--- src/rtl/fpu_issue_seq.sv ---
// Issue sequencer for the shared FPU: accepts one decoded op at a time, times
// fixed-latency ops locally, waits on unit_done for div/sqrt, then holds writeback.
module fpu_issue_seq #(
  parameter int FPU_OP_LEN = 6,
  parameter int ADD_LAT    = 3,
  parameter int MUL_LAT    = 4,
  parameter int CVT_LAT    = 2,
  parameter int TIMEOUT    = 64
) (
  input  logic                  clk,
  input  logic                  rst,
  input  logic                  in_valid,
  output logic                  in_ready,
  input  logic [FPU_OP_LEN-1:0] in_op,
  input  logic [4:0]            in_rd,
  input  logic                  in_rd_fp,
  input  logic                  flush,
  output logic                  start,
  output logic [FPU_OP_LEN-1:0] start_op,
  input  logic                  unit_done,
  output logic                  kill,
  output logic                  wb_valid,
  input  logic                  wb_ready,
  output logic [4:0]            wb_rd,
  output logic                  wb_fp,
  output logic                  wb_err,
  output logic                  illegal,
  output logic                  busy
);

  localparam int CNT_W = $clog2(TIMEOUT + ADD_LAT + MUL_LAT + CVT_LAT + 2);

  localparam logic [1:0] S_IDLE = 2'd0;
  localparam logic [1:0] S_EXEC = 2'd1;
  localparam logic [1:0] S_WB   = 2'd2;

  localparam logic [2:0] C_SINGLE = 3'd0;
  localparam logic [2:0] C_ADD    = 3'd1;
  localparam logic [2:0] C_MUL    = 3'd2;
  localparam logic [2:0] C_CVT    = 3'd3;
  localparam logic [2:0] C_ITER   = 3'd4;
  localparam logic [2:0] C_MEM    = 3'd5;
  localparam logic [2:0] C_ILL    = 3'd6;

  logic [1:0]            r_state;
  logic [CNT_W-1:0]      r_cnt;
  logic [FPU_OP_LEN-1:0] r_op;
  logic [4:0]            r_rd;
  logic                  r_fp;
  logic                  r_err;
  logic                  r_iter;
  logic                  r_start;
  logic                  r_kill;
  logic                  r_illegal;

  logic [2:0]            w_class;
  logic                  w_accept;
  logic                  w_exec;
  logic [CNT_W-1:0]      w_lat;

  function automatic logic [2:0] classify(input logic [FPU_OP_LEN-1:0] op);
    logic [31:0] v;
    v = 32'(op);
    if (v <= 32'h03)                       return C_ADD;
    else if (v <= 32'h05)                  return C_MUL;
    else if (v <= 32'h09)                  return C_ITER;
    else if (v >= 32'h10 && v <= 32'h21)   return C_SINGLE;
    else if (v >= 32'h22 && v <= 32'h27)   return C_CVT;
    else if (v == 32'h28 || v == 32'h29)   return C_SINGLE;
    else if (v >= 32'h30 && v <= 32'h33)   return C_MEM;
    else                                   return C_ILL;
  endfunction

  assign in_ready = ~rst & ~flush & ((r_state == S_IDLE) | ((r_state == S_WB) & wb_ready));

  always_comb begin
    w_class  = classify(in_op);
    w_accept = in_valid & in_ready;
    w_exec   = (w_class != C_MEM) && (w_class != C_ILL);
    w_lat    = '0;
    case (w_class)
      C_SINGLE: w_lat = CNT_W'(1);
      C_ADD:    w_lat = CNT_W'(ADD_LAT);
      C_MUL:    w_lat = CNT_W'(MUL_LAT);
      C_CVT:    w_lat = CNT_W'(CVT_LAT);
      default:  w_lat = '0;
    endcase
  end

  always_ff @(posedge clk) begin
    if (rst) begin
      r_state   <= S_IDLE;
      r_cnt     <= '0;
      r_op      <= '0;
      r_rd      <= '0;
      r_fp      <= 1'b0;
      r_err     <= 1'b0;
      r_iter    <= 1'b0;
      r_start   <= 1'b0;
      r_kill    <= 1'b0;
      r_illegal <= 1'b0;
    end else begin
      r_start   <= 1'b0;
      r_kill    <= 1'b0;
      r_illegal <= 1'b0;
      case (r_state)
        S_EXEC: begin
          if (flush) begin
            r_state <= S_IDLE;
            r_kill  <= 1'b1;
          end else if (r_iter) begin
            // r_start marks the start cycle, where a stale unit_done is ignored
            if (unit_done && !r_start) begin
              r_state <= S_WB;
              r_cnt   <= '0;
            end else if (r_cnt == CNT_W'(TIMEOUT - 1)) begin
              r_state <= S_WB;
              r_err   <= 1'b1;
              r_kill  <= 1'b1;
              r_cnt   <= '0;
            end else begin
              r_cnt <= r_cnt + CNT_W'(1);
            end
          end else if (r_cnt == CNT_W'(1)) begin
            r_state <= S_WB;
            r_cnt   <= '0;
          end else begin
            r_cnt <= r_cnt - CNT_W'(1);
          end
        end
        S_WB: begin
          if (flush || wb_ready) begin
            r_state <= S_IDLE;
            r_err   <= 1'b0;
          end
        end
        S_IDLE: begin
        end
        default: r_state <= S_IDLE;
      endcase

      // Accepts happen from IDLE or a consumed WB; they override the exit to IDLE.
      if (w_accept) begin
        r_illegal <= (w_class == C_ILL);
        if (w_exec) begin
          r_state <= S_EXEC;
          r_op    <= in_op;
          r_rd    <= in_rd;
          r_fp    <= in_rd_fp;
          r_iter  <= (w_class == C_ITER);
          r_cnt   <= w_lat;
          r_start <= 1'b1;
          r_err   <= 1'b0;
        end
      end
    end
  end

  assign start    = r_start;
  assign start_op = r_op;
  assign kill     = r_kill;
  assign wb_valid = (r_state == S_WB);
  assign wb_rd    = r_rd;
  assign wb_fp    = r_fp;
  assign wb_err   = r_err;
  assign illegal  = r_illegal;
  assign busy     = (r_state != S_IDLE);

endmodule

--- config.mk ---
export PLATFORM = asap7
export DESIGN_NAME = fpu_issue_seq
export DESIGN_NICKNAME = d
export VERILOG_FILES = /design/src/rtl/fpu_issue_seq.sv
export SDC_FILE = /design/constraint.sdc
export NUM_CORES = 1
export LEC_CHECK = 0
export BUFFER_PORTS_ARGS = -buffer_cell BUFx3_ASAP7_75t_R
export CAP_MARGIN = 20
export CELL_PAD_IN_SITES_DETAIL_PLACEMENT = 0
export CELL_PAD_IN_SITES_GLOBAL_PLACEMENT = 1
export CORE_UTILIZATION = 45
export CORNER = TC
export DETAILED_ROUTE_END_ITERATION = 16
export PLACE_DENSITY = 0.95
export SYNTH_ARGS = -nofsm -noshare
export SYNTH_HDL_FRONTEND = slang
export SYNTH_SLANG_ARGS = --single-unit
--- constraint.sdc ---
# times in ps, capacitances in fF
create_clock -name clk -period 825 [get_ports clk]
set_clock_uncertainty 15 [all_clocks]
set_input_delay 0 -clock clk [delete_from_list [all_inputs] [get_ports clk]]
set_output_delay 0 -clock clk [all_outputs]
set_load 1 [all_outputs]
# Yosys cells after proc, flatten, opt, wreduce, memory -nomap -nowiden
# Cells that the tools add are included.
# W data, S select, Z words.
dict set report classes {
  n_reduce_logical 14
  order_cmp 9
  n_eq_ne 13
  muxes 38
  n_bitwise 9
  n_addsub 2
}
# operator n
set ops {}
lappend ops {{$mux W7} 8}
lappend ops {{$le A6 B6 Y1 const B} 3}
lappend ops {{$mux W2} 9}
lappend ops {{$mux W3} 6}
lappend ops {{$eq A6 B6 Y1 const B} 2}
lappend ops {{$ge A6 B6 Y1 const B} 2}
lappend ops {{$mux W1} 12}
lappend ops {{$pmux W3 S4} 1}
lappend ops {{$add A7 B1 Y7 const B} 1}
lappend ops {{$eq A7 B1 Y1 const B} 1}
lappend ops {{$eq A7 B6 Y1 const B} 1}
lappend ops {{$sub A7 B1 Y7 const B} 1}
lappend ops {{$eq A3 B2 Y1 const B} 2}
lappend ops {{$eq A3 B3 Y1 const B} 2}
lappend ops {{$ge A6 B5 Y1 const B} 1}
lappend ops {{$le A6 B2 Y1 const B} 1}
lappend ops {{$le A6 B3 Y1 const B} 1}
lappend ops {{$le A6 B4 Y1 const B} 1}
lappend ops {{$ne A3 B3 Y1 const B} 2}
lappend ops {{$pmux W2 S3} 1}
lappend ops {{$logic_and A1 B1 Y1} 5}
lappend ops {{$and A1 B1 Y1} 4}
lappend ops {{$not A1 Y1} 4}
lappend ops {{$reduce_or A2 Y1} 2}
lappend ops {{other kinds (11)} 12}
dict set report totals {
  out_inout_bits 19
  reg_bits 26
  in_bits 18
}

# Longest topological paths before layout
# Gate-level depths: netlist (run 1).
dict set report depth {
  ltp_word 13
  depth_mapped 7
  depth_no_buf 6
}

# Least setup slack after synthesis (run 1)
# No wires, ideal clock.
dict set report synth_timing {
  path_kind {reg2reg}
  startpoint {reg r_cnt[3]}
  endpoint {reg r_state[1]}
  path_stages_with_launch 7
  slack_ps 534.9
  n_path_buf 1
  setup_ps 21.5
  arrival_ps 253.6
  path_cell_list {DFFHQNx1 > BUFx6f > OR4x1 > OR3x1 > OA33x2 > OA211x2 > AOI211x1}
}
dict set report synth_between {
  elab_chain_len 8
  word_cells_on_any_way 10
  classes_between {eq/ne: 2; mux: 8}
}
# item line
set synth_rtl {}
lappend synth_rtl {{start: declaration} 46} ;# logic [CNT_W-1:0] r_cnt;
lappend synth_rtl {{start signal: assignment} 122} ;# r_cnt <= r_cnt + CNT_W'(1);
lappend synth_rtl {{start signal: assignment} 128} ;# r_cnt <= r_cnt - CNT_W'(1);
lappend synth_rtl {{start signal: assignment} 151} ;# r_cnt <= w_lat;
lappend synth_rtl {{$eq A7 B6 Y1} 116} ;# end else if (r_cnt == CNT_W'(TIMEOUT - 1)) begin
lappend synth_rtl {{$mux W2} 116}
lappend synth_rtl {{$mux W2} 113} ;# if (unit_done && !r_start) begin
lappend synth_rtl {{$mux W2 *} 111} ;# end else if (r_iter) begin
lappend synth_rtl {{$mux W2 *} 108} ;# if (flush) begin
lappend synth_rtl {{$pmux W2 S3 *} 106} ;# case (r_state)
lappend synth_rtl {{$mux W2} 145} ;# if (w_exec) begin
lappend synth_rtl {{$mux W2 *} 143} ;# if (w_accept) begin
lappend synth_rtl {{end signal: assignment} 109} ;# r_state <= S_IDLE;
lappend synth_rtl {{end signal: assignment} 114} ;# r_state <= S_WB;
lappend synth_rtl {{end signal: assignment} 146} ;# r_state <= S_EXEC;
lappend synth_rtl {{end: declaration} 45} ;# logic [1:0] r_state;
# Mark *: on every way between the ends. The rest lies on a longest branch, timed or not.
# A chain may end at the register's enable or synchronous reset.

# Final worst setup path (run 1)
dict set report layout_timing {
  startpoint {reg r_state[1]}
  endpoint {reg r_cnt[1]}
}
dict set report layout_between {
  elab_chain_len 6
  word_cells_on_any_way 10
  classes_between {eq/ne: 2; mux: 3; bitwise: 4; reduce/logical: 1}
}
# item line
set layout_rtl {}
lappend layout_rtl {{start signal: assignment} 92} ;# r_state <= S_IDLE;
lappend layout_rtl {{start signal: assignment} 109}
lappend layout_rtl {{start signal: assignment} 114}
lappend layout_rtl {{$eq A2 B2 Y1} 74} ;# assign in_ready = ~rst & ~flush & ((r_state == S_IDLE) | ((r_state == S_WB) & wb_ready));
lappend layout_rtl {{$and A1 B1 Y1} 74}
lappend layout_rtl {{$or A1 B1 Y1} 74}
lappend layout_rtl {{$and A1 B1 Y1} 74}
lappend layout_rtl {{$and A1 B1 Y1} 78} ;# w_accept = in_valid & in_ready;
lappend layout_rtl {{$mux W7 *} 143}
# Marks and branches as above.

==> results.md, run 1 <==
Drt:
- For this block, the routed nets add up to 478 um of wire.
- For this block, the via count after detailed routing is 2038.
- After detailed routing, the number of vias per cell comes to about 6.5.
- The DRC violations left is 0.
- The pre-antenna-repair detailed-routing pass consisted of 3 iterations.
- The number of nets with antenna violations after detailed routing is 0.
- After the first detailed-routing iteration, the DRC count stood at 80.
- After detailed routing, the average wire length per cell comes to 1.517 um.

Clock tree:
- CTS saw 26 sinks.
- The clock latency on the worst-skew pair is approximately 51 ps.
- The CTS H-tree depth is 1.
- TritonCTS built the clock tree.
- The root cell of the clock tree is BUFx2_ASAP7_75t_R.
- After clock tree synthesis, the clock-pin slew on the worst setup and hold paths is 45 ps.
- The clock buffer count from CTS is 3.
- The longest clock path from root to sink contains 2 buffers.
- The number of resized instances in the post-cts repair step is 0.

Finish:
- The number of antenna cells inserted is 0.
- The area growth from synthesis to layout is 34.08%.
- The fraction of layout instances using a drive strength above 1 is 0.4943.
- The count of non-filler cells in the finished layout is roughly 320.
- The layout filler cell count is 258.
- In the final design database the tool counted 284 nets.

Floorplanning:
- The standard cell core area is around 47 um^2.
- From left edge to right edge, the die measures 9.003 um.
- The standard-cell row count is 25.
- The die covers 81.05 um^2.
- The initial cell density of the core is 0.4695.
- The die is 9.003 um tall.
- For this design the top-level I/O count stands at 37.

Timing:
- Static timing analysis puts the maximum clock frequency at roughly 2.7 GHz.
- The time the final worst path needs with I/O delays and setup is 370.3 ps.
- Final hold analysis gives a worst-case slack of around 2.8 ps.
- For the pin with the worst max-slew slack, the measured transition is between 100 and 150 ps.
- The max-slew violation total from the final report came to 0.
- The count of endpoints failing hold in the final timing report is 0.
- The worst path meets setup with 454.7 ps of slack.
- The share of the clock period used by the worst path after layout is 0.4488.
- Setup repair after global routing left no endpoint under its margin.
- The final count of negative-setup-slack endpoints is 0.
- Measured against its own limit, the worst slew margin works out to 0.6274.
- Setup total negative slack on the finished layout was measured at 0 ps.

Place:
- In this run, placement finished with an instance count of roughly 260.
- The count of buffers added on input and output ports is 36.
- Detailed placement finished with a half-perimeter wire length of 308.7 um.
- The routability congestion estimate is 0.5332.
- The post-placement setup slack is between 400 and 500 ps.

Setup path:
- STA puts the critical path data arrival time at 400 ps.
- The kind of start point of the critical path is a flop.
- On the worst path, the slowest cell contributes a delay of 84 ps.
- The worst setup path is captured at a flop.
- The worst register-to-register path has a setup slack of 455 ps.
- The data required time of the worst path is 855 ps.
- The slowest stage of the critical path is the NAND2x1_ASAP7_75t_R cell.
- The critical path goes through OA21x2, AND3x1, NAND2x1, AND2x2, AO32x1, BUFx2.
- The largest fanout on the critical path is 17.
- The category of the critical setup timing path is reg2reg.

Global route:
- In the global route stage, overall resource usage came out at 0.07594.
- Summed over all layers, the global routing overflow is 0.
- The maximum number of pins on one net before global-route repair is 18.
- The number of global-route vias before repair was 1845.
- The first-pass GRT wire length is 798 um.

Yosys:
- The average instance in the mapped netlist occupies 0.1174 um^2.
- The portion of the post-synthesis area used by sequential elements is 0.3435.
- The count of distinct cell types in the synthesized netlist is 28.
- After synthesis, the share of flip-flops with an asynchronous set or reset is 0.
- The synthesized netlist net count is 206.
- The gate count of the mapped netlist is 188.
- The synthesis warning total is 1.
- The number of register bits inferred by synthesis is 26.
- The share of synthesized area in the top cell type comes to 0.3435.
- Sorting the synthesized cells by area gives the leading types as DFFHQNx1_ASAP7_75t_R (34%), OA211x2_ASAP7_75t_R (8.5%), AO21x1_ASAP7_75t_R (7.9%).
- The largest area contributor in the synthesized netlist is DFFHQNx1_ASAP7_75t_R.
- The prevailing post-synth register cell is DFFHQNx1_ASAP7_75t_R.
- The post-synthesis cell area is 22.07 um^2.

Outcome:
- The flow ran to the end, and the final reports show no timing, DRC or antenna violations.

Worst hold path:
- The worst hold path class is in2reg.

Run:
- The max-capacitance violation count is 0.

Power:
- The cell area power density is between 2000 and 3000 mW/mm^2.
- Across the VDD grid, the largest voltage drop is between 0.6 and 0.7 mV.
- The total leakage power is 0.02933 uW.
[layout by cell type (no fill, tap or decap), types with 4 or more instances in the layout]
| cell type | n |
|---|---|
| OA21x2_ASAP7_75t_R | 9 |
| BUFx3_ASAP7_75t_R | 36 |
| BUFx2_ASAP7_75t_R | 52 |
| INVx1_ASAP7_75t_R | 33 |
| AO21x1_ASAP7_75t_R | 20 |
| OA211x2_ASAP7_75t_R | 16 |
| NAND2x1_ASAP7_75t_R | 9 |
| AO32x1_ASAP7_75t_R | 4 |
| AO221x1_ASAP7_75t_R | 4 |
| DFFHQNx1_ASAP7_75t_R | 26 |
| AND4x1_ASAP7_75t_R | 4 |
| OAI21x1_ASAP7_75t_R | 4 |
| OR4x1_ASAP7_75t_R | 5 |
| AND3x1_ASAP7_75t_R | 9 |
| AND2x2_ASAP7_75t_R | 11 |
| OR3x1_ASAP7_75t_R | 5 |
| NOR2x1_ASAP7_75t_R | 5 |
[repair_timing]
item / CTS / global route
hold endpoints to repair: 21 / 3
hold buffers: 47 / 2
setup buffers: 0 / 0
[stage by stage]
step	cell area (um^2)	util	power (uW)
final	29.60	0.6295	76.23
after global placement	25.69	0.5464	56.72
after floorplan	22.07	-	52.61
after detailed placement	25.69	0.5464	56.81
after CTS	29.45	0.6264	75.70
after global routing	29.60	0.6295	78.06
[logic make-up (layout without fill, tap and decap cells)]
logic type,count (synthesis),count (layout),share of synthesized area
XOR/XNOR,2,2,0.01453
AND/OR/NAND/NOR,51,51,0.2127
AO/OA/AOI/OAI,64,64,0.3190
buffers and inverters,45,122,0.1103
flip-flops,26,26,0.3435
[synth_stat cells (3+ instances only)]
master                instances
OA21x2_ASAP7_75t_R            9
AOI21x1_ASAP7_75t_R           3
AO21x1_ASAP7_75t_R           20
AND3x1_ASAP7_75t_R            9
OR3x1_ASAP7_75t_R             5
OAI21x1_ASAP7_75t_R           4
DFFHQNx1_ASAP7_75t_R         26
BUFx2_ASAP7_75t_R            10
OA211x2_ASAP7_75t_R          16
AND2x2_ASAP7_75t_R           11
NOR2x1_ASAP7_75t_R            5
AO221x1_ASAP7_75t_R           4
INVx1_ASAP7_75t_R            33
OR4x1_ASAP7_75t_R             5
AO32x1_ASAP7_75t_R            4
NAND2x1_ASAP7_75t_R           9
AND4x1_ASAP7_75t_R            4
[report_power, final]
part | internal [uW] | total (uW) | switching [uW]
Combinational | 10.8 | 18.7 | 7.89
Clock | 5.99 | 17.4 | 11.4
Sequential | 38.8 | 40.1 | 1.30
[routing by layer]
layer | global-route usage | routed length (um) | up-vias
M1 | - | - | 814
M5 | 0.02563 | 17 | 0
M3 | 0.1533 | 241 | 125
M6 | 0 | 0 | 0
M4 | 0.02135 | 43 | 25
M2 | 0.1685 | 175 | 1074
M7 | 0 | 0 | -
[registers in the layout (all words and copies together) (netlist names)]
| signal | flops |
|---|---|
| illegal | 1 |
| kill | 1 |
| r_cnt | 7 |
| r_iter | 1 |
| r_state | 2 |
| start | 1 |
| start_op | 6 |
| wb_err | 1 |
| wb_fp | 1 |
| wb_rd | 5 |
[area by class of cell]
| class | count | area [um^2] | area share |
|---|---|---|---|
| multi-input combinational | 117 | 12.06 | 0.4074 |
| sequential | 26 | 7.582 | 0.2562 |
| tap | 50 | 1.458 | 0.04926 |
| timing repair buffer | 85 | 6.721 | 0.2271 |
| inverter | 33 | 1.443 | 0.04877 |
| clock buffer | 4 | 0.3353 | 0.01133 |
[path summary, 6_finish.rpt]
kind                                             from             endpoint  cells past startpoint
worst min-delay path                         in_op[5]   illegal$_SDFF_PP0_                      4
worst max-delay path            r_state[1]$_SDFF_PP0_  r_cnt[1]$_SDFF_PP0_                      6
worst max register to register  r_state[1]$_SDFF_PP0_  r_cnt[1]$_SDFF_PP0_                      6
worst min register to register      wb_err$_SDFF_PP0_    wb_err$_SDFF_PP0_                      2
[worst max-delay path: cells and delay by family, from the launching register on]
family                 cells  cell delay [ps]
AND/OR/NAND/NOR            3              187
flip-flops                 1               79
AO/OA/AOI/OAI              2               61
buffers and inverters      1               18
No activity file was read; power rests on OpenSTA's default activity.
==> run 2: changes to the inputs <==
Settings changed: CORE_UTILIZATION 45 to 42, PLACE_DENSITY 0.95 to 0.9.
Clock period 825 ps to 380 ps, I/O delays scaled along.
==> results.md, run 2 (synthesized netlist as in run 1, its figures left out) <==
Timing:
- For this run, the top clock speed supported by timing is 3.026 GHz.
- The count of endpoints failing hold in the final timing report is 0.
- The final count of negative-setup-slack endpoints is 0.
- The setup slack after layout is 49.56 ps.
- The max-slew violation total from the final report came to 0.
- Dividing the final minimum period by the clock period gives 0.8696.
- The clock period could shrink to 330.4 ps.
- The transition time of the tightest slew-check pin is ~92 ps.
- The total negative slack is 0 ps.
- Measured against its own limit, the worst slew margin works out to 0.7117.
- Hold is met by around 2.6 ps.
- Setup repair after global routing left no endpoint under its margin.

Global route:
- The first-pass GRT wire length is 783 um.
- The final global-route overflow total is 0.
- The maximum number of pins on one net before global-route repair is 17.
- The number of global-route vias before repair was 1849.
- The overall routing resource usage is 0.06773.

Clock tree:
- The count of buffers added by post-CTS timing repair for setup is 0.
- The clock passes through at most 2 buffers.
- At the later pin of the worst-skew pair, clock insertion delay measures 51 ps.
- After clock tree synthesis, the clock-pin slew on the worst setup and hold paths is between 40 and 50 ps.
- TritonCTS built the clock tree.
- Clock tree synthesis inserted a total of 3 buffers.
- CTS saw 26 sinks.
- The CTS H-tree depth is 1.
- The root cell of the clock tree is BUFx2_ASAP7_75t_R.

Setup path:
- The data required time of the worst path is approximately 400 ps.
- The data arrival time at the worst-slack endpoint is 357 ps.
- The kind of start point of the critical path is a flop.
- The largest fanout on the critical path is 9.
- The critical path is of the reg2reg type.
- The worst setup path is captured at a flop.

Finish:
- The register with the most flip-flops in the layout has 7 of them.
- The area growth from synthesis to layout is 37.58%.
- Summing all multi-input logic gate instances after layout gives 12.06 um^2.
- Leaving out fill and tap cells, the most frequent cells in the layout are BUFx2_ASAP7_75t_R (57), BUFx3_ASAP7_75t_R (40), INVx1_ASAP7_75t_R (33).
- The number of antenna cells inserted is 0.
- The filler cells instantiated in the layout total about 280.
- The count of non-filler cells in the finished layout is 326.
- The most common cell after layout, fill and taps aside is BUFx2_ASAP7_75t_R.
- The fraction of layout instances using a drive strength above 1 is 0.5109.
- Counting flops per register, the top entry is r_cnt.
- For this run, the post-layout net count is 293.
- The sequential standard cell area is 7.582 um^2.

Floorplanning:
- The initial utilization of the core area, before any placement, comes to 0.4378.
- The floorplan step defined a die boundary enclosing about 86 um^2.
- The standard-cell row count is 26.
- The core region is 50.42 um^2.
- The y dimension of the die is 9.249 um.
- From left edge to right edge, the die measures between 9 and 10 um.
- The I/O pin count is 37.

Place:
- The post-placement setup slack is 74.25 ps.
- The congestion estimate from routability-driven global placement came to a little over 0.5.
- The number of buffers inserted by port buffering is 36.
- The cell count after placement is around 270.
- The estimated wirelength of the detail-placed design is 315.4 um.

Drt:
- The routed design has 480 um of wire.
- The number of violations reported at the end of detailed-routing iteration 0 is 66.
- The detailed-route vias per instance is 6.264.
- The number of nets with antenna violations after detailed routing is 0.
- The total vias in the final route is 2042.
- The DRC violations left is 0.
- The number of optimization iterations in the first detailed-route pass is 3.
- After detailed routing, the average wire length per cell comes to 1.472 um.

Power:
- VDD sags by at most 1.364 mV.
- The cell area power density is 5504 mW/mm^2.
- In this run the static leakage power is ~0.03 uW.
- The total power consumption of the routed design is 167.2 uW.

Run:
- The max-capacitance violation count is 0.

Outcome:
- The run finished with clean final reports.

Worst hold path:
- The worst hold path belongs to the class in2reg.
run 2: cell types whose count changed in the layout (fill, tap and decap cells not counted):
cell,before,now
BUFx2_ASAP7_75t_R,52,57
BUFx3_ASAP7_75t_R,36,40
run 2: stage by stage:
step	util	cell area (um^2)
floorplan	-	22.07
global placement	0.5176	26.10
detailed placement	0.5176	26.10
CTS	0.5980	30.15
global route	0.6024	30.37
finish	0.6024	30.37
run 2: layout make-up:
class / instances / share of cell area
clock buffers: 4 / 0.01104
inverters: 33 / 0.04753
multi-input cells: 117 / 0.3970
flip-flops and latches: 26 / 0.2496
well taps: 52 / 0.04993
repair buffers: 94 / 0.2448
run 2: worst paths after layout:
| kind | slack [ps] | end | cells past startpoint | start |
|---|---|---|---|---|
| worst max-delay path | 50 | r_state[1]$_SDFF_PP0_ | 6 | r_cnt[1]$_SDFF_PP0_ |
| worst min-delay path | 3 | start_op[4]$_SDFFE_PP0P_ | 4 | in_op[4] |
| worst max register to register | 50 | r_state[1]$_SDFF_PP0_ | 6 | r_cnt[1]$_SDFF_PP0_ |
| worst min register to register | 61 | wb_err$_SDFF_PP0_ | 2 | wb_err$_SDFF_PP0_ |
run 2: routing by layer:
layer | share of wire | GRT usage | wire length, um
M7 | 0 | 0 | 0
M6 | 0 | 0 | 0
M5 | 0.048 | 0.02959 | 23
M4 | 0.071 | 0.01416 | 34
M3 | 0.48 | 0.1281 | 230
M2 | 0.40 | 0.1589 | 192
run 2: where the power goes:
group / internal (uW) / switching, uW
registers: 84.2 / 1.92
logic: 24.6 / 18.2
clock network: 13.0 / 25.2
run 2: worst max-delay path, stage by stage, from the launching register on:
cell	delay, ps
DFFHQNx1_ASAP7_75t_R	85
OR4x1_ASAP7_75t_R	59
OR3x1_ASAP7_75t_R	42
OA33x2_ASAP7_75t_R	44
OA211x2_ASAP7_75t_R	38
AOI211x1_ASAP7_75t_R	15
BUFx2_ASAP7_75t_R	21
run 2: what timing repair did:
| item | CTS | global route |
|---|---|---|
| resized for setup | 0 | 0 |
| endpoints found under the hold margin | 21 | 1 |
| hold buffers | 51 | 3 |
